$ cat src/rtl/uart_rx_sampler.sv
// uart_rx_sampler: oversampling UART receiver paced by divider ticks.
// Define UART_RX_MAJORITY_EN for 2-of-3 majority sampling of each bit.
module uart_rx_sampler #(
    parameter int OVERSAMPLE = 5,
    parameter int DATA_BITS  = 8,
    parameter int MID        = OVERSAMPLE / 2
) (
    input  logic                 sys_clk,
    input  logic                 reset_n,
    input  logic                 os_clk,
    input  logic                 rx,
    input  logic                 rx_ack,
    output logic [DATA_BITS-1:0] rx_data,
    output logic                 rx_valid,
    output logic                 rx_frame_err,
    output logic                 rx_overrun,
    output logic                 rx_busy
);

    localparam int TW = $clog2(OVERSAMPLE);
    localparam int BW = $clog2(DATA_BITS + 1);
`ifdef UART_RX_MAJORITY_EN
    localparam int SAMP = MID + 1;
`else
    localparam int SAMP = MID;
`endif
    localparam logic [TW-1:0] SAMP_IDX = TW'(SAMP);
    localparam logic [TW-1:0] LAST_IDX = TW'(OVERSAMPLE - 1);
    localparam logic [BW-1:0] NBITS    = BW'(DATA_BITS);

    typedef enum logic [1:0] {
        IDLE,
        START,
        DATA,
        STOP
    } state_t;

    state_t                 state, state_nx;
    logic [TW-1:0]          tick_cnt, tick_nx, idx;
    logic [BW-1:0]          bit_cnt, bit_nx;
    logic [DATA_BITS-1:0]   shift, shift_nx;
    logic [1:0]             rx_sync;
    logic                   rx_s;
    logic                   os_clk_d;
    logic                   tick;
    logic                   bit_sample;
    logic                   stop_good;
    logic                   stop_bad;

    // Two-flop synchroniser on rx and edge detector on the divider clock.
    always_ff @(posedge sys_clk or negedge reset_n) begin
        if (!reset_n) begin
            rx_sync  <= 2'b11;
            os_clk_d <= 1'b0;
        end else begin
            rx_sync  <= {rx_sync[0], rx};
            os_clk_d <= os_clk;
        end
    end

    assign rx_s = rx_sync[1];
    assign tick = os_clk & ~os_clk_d;

`ifdef UART_RX_MAJORITY_EN
    if (OVERSAMPLE < 3) begin : g_os_check
        $error("OVERSAMPLE must be at least 3 for majority sampling");
    end

    logic [1:0] hist;

    // Keep the rx_s values seen on the two previous ticks.
    always_ff @(posedge sys_clk or negedge reset_n) begin
        if (!reset_n) begin
            hist <= 2'b11;
        end else if (tick) begin
            hist <= {hist[0], rx_s};
        end
    end

    assign bit_sample = (hist[1] & hist[0]) |
                        (hist[1] & rx_s) |
                        (hist[0] & rx_s);
`else
    assign bit_sample = rx_s;
`endif

    // FSM state, tick/bit counters and data shift register.
    always_ff @(posedge sys_clk or negedge reset_n) begin
        if (!reset_n) begin
            state    <= IDLE;
            tick_cnt <= '0;
            bit_cnt  <= '0;
            shift    <= '0;
        end else begin
            state    <= state_nx;
            tick_cnt <= tick_nx;
            bit_cnt  <= bit_nx;
            shift    <= shift_nx;
        end
    end

    // Next-state logic; tick_cnt holds the index of the last tick seen.
    always_comb begin
        state_nx  = state;
        tick_nx   = tick_cnt;
        bit_nx    = bit_cnt;
        shift_nx  = shift;
        stop_good = 1'b0;
        stop_bad  = 1'b0;
        idx       = (tick_cnt == LAST_IDX) ? '0 : tick_cnt + 1'b1;
        if (tick) begin
            unique case (state)
                IDLE: begin
                    if (!rx_s) begin
                        state_nx = START;
                        tick_nx  = '0;
                    end
                end
                START: begin
                    tick_nx = idx;
                    if (tick_cnt == LAST_IDX) begin
                        bit_nx   = '0;
                        state_nx = DATA;
                    end else if (idx == SAMP_IDX && bit_sample) begin
                        state_nx = IDLE;
                        tick_nx  = '0;
                    end
                end
                DATA: begin
                    tick_nx = idx;
                    if (idx == SAMP_IDX) begin
                        shift_nx = {bit_sample, shift[DATA_BITS-1:1]};
                    end
                    if (tick_cnt == LAST_IDX) begin
                        bit_nx = bit_cnt + 1'b1;
                        if (bit_nx == NBITS) begin
                            state_nx = STOP;
                        end
                    end
                end
                STOP: begin
                    tick_nx = idx;
                    if (idx == SAMP_IDX) begin
                        state_nx  = IDLE;
                        tick_nx   = '0;
                        stop_good = bit_sample;
                        stop_bad  = ~bit_sample;
                    end
                end
            endcase
        end
    end

    // Delivery, overrun and ack handling; an ack in the delivery cycle
    // retires the old byte so the new one loads cleanly.
    always_ff @(posedge sys_clk or negedge reset_n) begin
        if (!reset_n) begin
            rx_data      <= '0;
            rx_valid     <= 1'b0;
            rx_overrun   <= 1'b0;
            rx_frame_err <= 1'b0;
        end else begin
            rx_frame_err <= stop_bad;
            if (stop_good && (!rx_valid || rx_ack)) begin
                rx_data    <= shift;
                rx_valid   <= 1'b1;
                rx_overrun <= 1'b0;
            end else if (stop_good) begin
                rx_overrun <= 1'b1;
            end else if (rx_ack && rx_valid) begin
                rx_valid   <= 1'b0;
                rx_overrun <= 1'b0;
            end
        end
    end

    assign rx_busy = (state != IDLE);

endmodule

$ cat config.mk
export PLATFORM = asap7
export DESIGN_NAME = uart_rx_sampler
export DESIGN_NICKNAME = d
export VERILOG_FILES = /design/src/rtl/uart_rx_sampler.sv
export SDC_FILE = /design/constraint.sdc
export NUM_CORES = 1
export LEC_CHECK = 0
export ABC_AREA = 1
export BUFFER_PORTS_ARGS = -buffer_cell BUFx2_ASAP7_75t_R
export CORE_MARGIN = 1.5
export CORE_UTILIZATION = 43
export CORNER = BC
export CTS_BUF_LIST = BUFx4_ASAP7_75t_R BUFx8_ASAP7_75t_R
export CTS_CLUSTER_DIAMETER = 30
export CTS_CLUSTER_SIZE = 28
export DETAILED_ROUTE_END_ITERATION = 12
export MAX_ROUTING_LAYER = M5
export PLACE_DENSITY = 0.74
export SYNTH_ARGS = -nofsm -noshare
export SYNTH_HDL_FRONTEND = slang
export SYNTH_SLANG_ARGS = --single-unit
$ cat constraint.sdc
# times in ps, capacitances in fF
create_clock -name sys_clk -period 472 [get_ports sys_clk]
set_input_delay 47.2 -clock sys_clk [delete_from_list [all_inputs] [get_ports sys_clk]]
set_output_delay 47.2 -clock sys_clk [all_outputs]
set_load 10 [all_outputs]
==> impl_results.md, run 1 <==
* Crit path capture: rx_busy
* Final net count at 233
* Initial Util at 44.8%
* Gr usage total at 5.48%
* Slew Viols, Final at 0
* Crit start category: flop
* Post-synthesis sequential area ratio at 44.4%
* Req. time, crit path at 425 ps
* Warnings, synthesis at 1
* Levels on crit path at 2
* Clock buffer depth at 2
* Skew final at 2.03 ps
* Grt peak-use layer: M2
* Fmax at 4.69 GHz
* CTS Hold Bufs at 0
* FFs w/ async S/R, synth at 100%
* Synth Register Bits at 31
* Endpoints failing setup at 0
* Drt pass-1 iters at 2
* Syn avg cell area at 0.146 um^2
* Slew headroom at 67.0%
* Number of global-route vias before repair at 1466
* Gate Count Post-Synth at 181
* P per Cell Area at 17400 mW/mm^2
* Pin count of the biggest net entering global routing at 32
* Drt total wl at 377 um
* Synth top area cells: DFFASRHQNx1, NAND2x1, OAI21x1, NOR2x1, INVx1
* GR Util M2 at 9.29%
* Worst-path clk slew at 16 ps
* Via count at 1525
* Reg2Reg Setup Slack at 274 ps
* Worst reg2reg path depth at 6
* Hold WS at 3.83 ps
* Synthesized area at 26.5 um^2
* M3 Track Usage GR at 7.50%
* Worst-Skew Late Latency at 41 ps
* Die span in y at 10.8 um
* Crit-path slowest cell: DFFASRHQNx1
* Critical Path Max Stage Delay at 64 ps
* Share of cells above drive strength 1 at 24.9%
* First-pass GRT wire length at 651 um
* Tcrit/Tclk final at 45.2%
* Leakage Power at 0.0139 uW
* Placer congestion estimate at 0.556
* Fill count at 323
* IO Count at 17
* DRT iter0 DRCs at 11
* WP data arrival at 166 ps
* CP delay by family, top: flip-flops
* MaxCap Viol Count at 0
* Cell Chain, Critical Path: NAND2x2 > BUFx2
* Buf+Inv Stages, Crit Path at 1
* Setup crit end kind: output port
* Detailed placer's ending HPWL at 288 um
* Synth area leader: DFFASRHQNx1
* TritonCTS clock tree: built
* Total clock sinks at 31
* Status: finished clean
* GR Util M4 at 2.03%
* Final hold vios at 0
* Num rows at 28
* Vias per inst at 5.35
* RSZ-0062 raised after global routing: false
* Worst Path Max Fanout at 6
* Worst-Margin Slew at 106 ps
* Die width at 10.8 um
* Average wire per standard cell at 1.32 um
* Reg2reg end: rx_data[3]$_DFFE_PN0P_
* Die area at 118 um^2
* Post-synth top flop: DFFASRHQNx1
* Worst setup startpoint: state[0]$_DFFE_PN0P_
* Drc violations at 0
* Yosys cell types at 28
* Synthesis-to-finish area growth at 14.6%
* Setup_tns at 0 ps
* FF-to-FF Start: tick_cnt[0]$_DFFE_PN0P_
* Final ANT Viol Nets at 0
* H-tree Lvls at 2
* Final min period at 213 ps
* CP Class: reg2out
* Post CTS Setup Buffer Count at 0
* Share of the synthesized area in the top cell type at 44.4%
* Root Driver: BUFx4
* N_diodes at 0
* Peak supply drop at 0.00265 V
* Hold Path Class: in2reg
* Congestion Overflow GR at 0
* Core Region at 59.2 um^2
* Most frequent cells in the layout: DFFASRHQNx1, TIEHIx1, INVx1, NAND2x1, NOR2x1
* PortBufs at 16
* TritonCTS Buffers at 5
* Post-CTS sizing at 0
## worst min path at each step
stage,depth (start not counted),to,slack [ps],from
2_1_floorplan,0,rx_sync[0]$_DFF_PN1_,21,reset_n
3_3_place_gp,1,rx_sync[1]$_DFF_PN1_,31,rx_sync[0]$_DFF_PN1_
3_5_place_dp,1,rx_sync[1]$_DFF_PN1_,31,rx_sync[0]$_DFF_PN1_
4_1_cts,1,rx_sync[0]$_DFF_PN1_,3,rx
5_1_grt,1,rx_sync[0]$_DFF_PN1_,2,rx
6_report,1,rx_sync[0]$_DFF_PN1_,4,rx
## metrics by stage
step                std cells  worst slack [ps]  instance area (um^2)  total power [uW]  utilization [%]
global route              285               254                  30.4               546             51.3
global placement          277               281                  29.6               462             50.0
CTS                       285               258                  30.4               530             51.3
floorplan                 211               287                  27.8               449                -
finish                    285               259                  30.4               528             51.3
detailed placement        277               278                  29.6               464             50.0
## cell usage after synthesis (2+ instances only)
| master | n |
|---|---|
| DFFASRHQNx1 | 31 |
| INVx1 | 26 |
| NAND2x1 | 26 |
| NOR2x1 | 21 |
| OAI21x1 | 18 |
| OA21x2 | 8 |
| AO21x1 | 7 |
| AOI21x1 | 6 |
| NAND2x2 | 5 |
| NOR2x2 | 5 |
| BUFx6f | 4 |
| AND2x2 | 3 |
| AND3x1 | 2 |
| INVx4 | 2 |
| NAND3x1 | 2 |
| NAND3x2 | 2 |
| NOR3x1 | 2 |
## cell families after synthesis
logic type                after synthesis  synth area share, %
buffers and inverters                  36                 9.14
AOI/OAI and AO/OA                      41                 16.8
DFF                                    31                 44.4
and+or+nand+nor                        71                 28.9
xor gates and xnor gates                1                0.605
other                                   1                0.165
## power by group
part	switching (uW)	total (uW)	internal [uW]
clock network	38.6	67.2	28.6
logic	175	271	96.5
registers	49.2	189	140
total	262	528	265
## metal layers
metal / routed length (um) / vias to the layer above / share of wire (%)
M1: - / 616 / -
M2: 158 / 859 / 42
M3: 177 / 38 / 47
M4: 25 / 12 / 6.6
M5: 16 / 0 / 4.2
M6: 0 / 0 / 0
M7: 0 / - / 0
## final cells by class
| class | instances | area, um^2 | area share [%] |
|---|---|---|---|
| Multi-Input combinational cell | 113 | 12.3 | 40.4 |
| Sequential cell | 31 | 11.8 | 38.7 |
| Tap cell | 56 | 1.63 | 5.38 |
| Inverter | 30 | 1.44 | 4.75 |
| Tie cell | 31 | 1.36 | 4.46 |
| Timing Repair Buffer | 16 | 1.17 | 3.84 |
| Clock buffer | 5 | 0.510 | 1.68 |
| Clock inverter | 3 | 0.233 | 0.768 |
## state kept, by name, summed over array words and instances, names as in the netlist
register	flops
rx_data	8
shift	8
bit_cnt	4
tick_cnt	3
rx_sync	2
state	2
os_clk_d	1
rx_frame_err	1
rx_overrun	1
rx_valid	1
Power figures use the tool's default switching activity.
==> run 2, diff against run 1 <==
--- a/config.mk
+++ b/config.mk
@@ -5,7 +5,7 @@
 export SDC_FILE = /design/constraint.sdc
 export NUM_CORES = 1
 export LEC_CHECK = 0
-export ABC_AREA = 1
+export ABC_AREA = 0
 export BUFFER_PORTS_ARGS = -buffer_cell BUFx2_ASAP7_75t_R
 export CORE_MARGIN = 1.5
 export CORE_UTILIZATION = 43
==> constraint.sdc (replaced) <==
# times in ps, capacitances in fF
create_clock -name sys_clk -period 200 [get_ports sys_clk]
set_input_delay 20 -clock sys_clk [delete_from_list [all_inputs] [get_ports sys_clk]]
set_output_delay 20 -clock sys_clk [all_outputs]
set_load 10 [all_outputs]
==> run 2 against run 1 <==
Compared with the run above:
- synthesized cell count down 15%
- global-route usage is 0.44 points higher
- sequential cell count is the same
- final area shrank 7.4%
- wire length is 5.6% lower
- critical path depth grew 3
- sequential share of layout area grew 3.1 points
- clock-buffer cell count grew 1
- non-clock buffer count grew 15
- synthesized area down 15%
- total power increased by 57%
- via count down 3.0%
- highest routed layer unchanged
==> impl_results.md, run 2 <==
* Status: finished clean (unchanged)
* Congestion Overflow GR at 0 (unchanged)
* Top-count cell post-synth: DFFASRHQNx1 (unchanged)
* Gr usage total at 5.93% (was 5.48%)
* Synth top area cells: DFFASRHQNx1, OA21x2, AOI21x1, NAND2x1, AND2x2 (was DFFASRHQNx1, NAND2x1, OAI21x1, NOR2x1, INVx1)
* Endpoints failing setup at 0 (unchanged)
* MaxCap Viol Count at 0 (unchanged)
* Final Util at 55.8% (was 51.3%)
* Worst-Margin Slew at 101 ps (was 106 ps)
* Post-synthesis sequential area ratio at 52.3% (was 44.4%)
* Final hold vios at 0 (unchanged)
* Gate Count Post-Synth at 154 (was 181)
* Core Region at 50.4 um^2 (was 59.2 um^2)
* Die span in y at 10.2 um (was 10.8 um)
* IO Count at 17 (unchanged)
* P per Cell Area at 29500 mW/mm^2 (was 17400 mW/mm^2)
* Final min period at 185 ps
* Pin count of the biggest net entering global routing at 32 (unchanged)
* Drt pass-1 iters at 2 (unchanged)
* Slew headroom at 68.5% (was 67.0%)
* Crit start category: flop (unchanged)
* Synth Register Bits at 31 (unchanged)
* Detailed placer's ending HPWL at 270 um (was 288 um)
* Routed wl M3 at 171 um (was 177 um)
* Drt total wl at 356 um (was 377 um)
* Post-synth top flop: DFFASRHQNx1 (unchanged)
* Placer congestion estimate at 0.537 (was 0.556)
* Syn avg cell area at 0.146 um^2 (about the same)
* Worst reg2reg path depth at 5 (was 6)
* Worst-path clk slew at 15 ps (was 16 ps)
* M2 wire length at 153 um (was 158 um)
* Number of global-route vias before repair at 1400 (was 1466)
* First-pass GRT wire length at 593 um (was 651 um)
* Design Area, Final at 28.1 um^2 (was 30.4 um^2)
* Synthesis-to-finish area growth at 25.2% (was 14.6%)
* Hold Path Class: in2reg (unchanged)
* H-tree Lvls at 2 (unchanged)
* TritonCTS clock tree: built (unchanged)
* Leakage Power at 0.0142 uW (was 0.0139 uW)
* Synth area leader: DFFASRHQNx1 (unchanged)
* Final net count at 224 (was 233)
* Slew Viols, Final at 0 (unchanged)
* Drc violations at 0 (unchanged)
* Worst-Skew Late Latency at 41 ps (about the same)
* Post CTS Setup Buffer Count at 0 (unchanged)
* Reg2reg end: rx_data[3]$_DFFE_PN0P_ (unchanged)
* Warnings, synthesis at 1 (unchanged)
* Clock buffer depth at 2 (unchanged)
* Tcrit/Tclk final at 92.6%
* Worst setup startpoint: rx_sync[1]$_DFF_PN1_ (was state[0]$_DFFE_PN0P_)
* Die area at 105 um^2 (was 118 um^2)
* Most frequent cells in the layout: DFFASRHQNx1, TIEHIx1, INVx1, BUFx2, OA21x2 (was DFFASRHQNx1, TIEHIx1, INVx1, NAND2x1, NOR2x1)
* Final Power at 829 uW (was 528 uW)
* Hold WS at 1.23 ps (was 3.83 ps)
* DP Area at 26.8 um^2 (was 29.6 um^2)
* PortBufs at 16 (unchanged)
* FF-to-FF Start: rx_sync[1]$_DFF_PN1_ (was tick_cnt[0]$_DFFE_PN0P_)
* Req. time, crit path at 228 ps (was 425 ps)
* FFs w/ async S/R, synth at 100% (unchanged)
* Share of cells above drive strength 1 at 34.1% (was 24.9%)
* CP Class: reg2reg (was reg2out)
* TritonCTS Buffers at 5 (unchanged)
* Num rows at 26 (was 28)
* RSZ-0062 raised after global routing: false (unchanged)
* Synthesized area at 22.5 um^2 (was 26.5 um^2)
* Skew final at 2.88 ps (was 2.03 ps)
* DP Worst Slack at 15.5 ps (was 278 ps)
* Share of the synthesized area in the top cell type at 52.3% (was 44.4%)
* Crit path capture: rx_data[3]$_DFFE_PN0P_ (was rx_busy)
* Uppermost layer routed: M5 (unchanged)
* Final ANT Viol Nets at 0 (unchanged)
* Biggest regs: rx_data x8, shift x8, bit_cnt x4 (unchanged)
* Initial Util at 44.5% (was 44.8%)
* DRT iter0 DRCs at 49 (was 11)
* Post-synth top cells: DFFASRHQNx1, INVx1, OA21x2 (was DFFASRHQNx1, INVx1, NAND2x1)
* Reg2Reg Setup Slack at 15 ps (was 274 ps)
* Yosys cell types at 19 (was 28)
* Worst Path Max Fanout at 16 (was 6)
* Die width at 10.2 um (was 10.8 um)
* Via count at 1480 (was 1525)
* Average wire per standard cell at 1.31 um (was 1.32 um)
* M4 routed WL at 23 um (was 25 um)
* Hold depth at 3 (was 1)
* N_diodes at 0 (unchanged)
* Root Driver: BUFx4 (unchanged)
* WP data arrival at 213 ps (was 166 ps)
* Total clock sinks at 31 (unchanged)
* Worst Setup Slack, final at 14.7 ps (was 259 ps)
* Peak supply drop at 0.00512 V (was 0.00265 V)
* Setup crit end kind: flop (was output port)
* Fmax at 5.40 GHz
* Vias per inst at 5.44 (was 5.35)
## run 2: cell types whose count changed after synthesis, sizes merged, moves of 2 or more
cell	before	now
NOR2	26	2
OR3	0	9
OA21	8	18
BUF	6	3
NOR3	2	0
NAND3	4	0
OAI21	18	4
AND2	5	14
INV	30	23
NAND2	31	16
OR2	1	3
AND4	0	3
AOI21	6	12
AND3	2	5
## run 2: worst min path at each step
stage	startpoint	endpoint
after floorplan	reset_n	rx_sync[0]$_DFF_PN1_
after global placement	rx	rx_sync[0]$_DFF_PN1_
after detailed placement	rx	rx_sync[0]$_DFF_PN1_
after CTS	rx	rx_sync[0]$_DFF_PN1_
after global routing	rx	rx_sync[0]$_DFF_PN1_
final	rx	rx_sync[0]$_DFF_PN1_
## run 2: logic make-up after synthesis
group | Yosys count | share of synthesized area, %
buffers and inverters | 26 | 6.10
DFF | 31 | 52.3
and+or+nand+nor | 53 | 21.0
AOI/OAI and AO/OA | 43 | 20.3
other | 1 | 0.195
## run 2: critical path: stages, from the launching register on
cell         delay, ps
DFFASRHQNx1         43
OR3x1               23
OR5x2               46
AOI21x1             12
BUFx3               26
OA21x2              21
## run 2: per-stage QoR
stage | instances | setup TNS (ps)
2_1_floorplan | 184 | -32.6
3_3_place_gp | 257 | 0
3_5_place_dp | 257 | 0
4_1_cts | 272 | 0
5_1_grt | 272 | 0
6_report | 272 | 0
## run 2: where the power goes
group          internal [uW]  switching (uW)  leakage, uW
Sequential               258            35.2      0.00358
Combinational            155             211      0.00998
Clock                   86.2            82.6     0.000614
Total                    500             329       0.0142
## run 2: layout make-up
cell class              count  area [um^2]
fillers                   283         22.3
flip-flops and latches     31         11.8
multi-input cells          96         9.29
repair buffers             31         2.38
well taps                  52         1.52
tie cells                  31         1.36
inverters                  23         1.01
clock buffers               6        0.685
clock inverters             2        0.131
## run 2: metal layers
layer / vias to the layer above / GRT usage, %
M7: - / -
M6: 0 / -
M5: 0 / 1.44
M4: 12 / 2.07
M3: 63 / 8.83
M2: 803 / 9.92
M1: 602 / -
## run 2: repair_timing
action,in CTS,in global routing
hold buffers,7,0
resized for setup,0,0
endpoints found under the hold margin,32,0
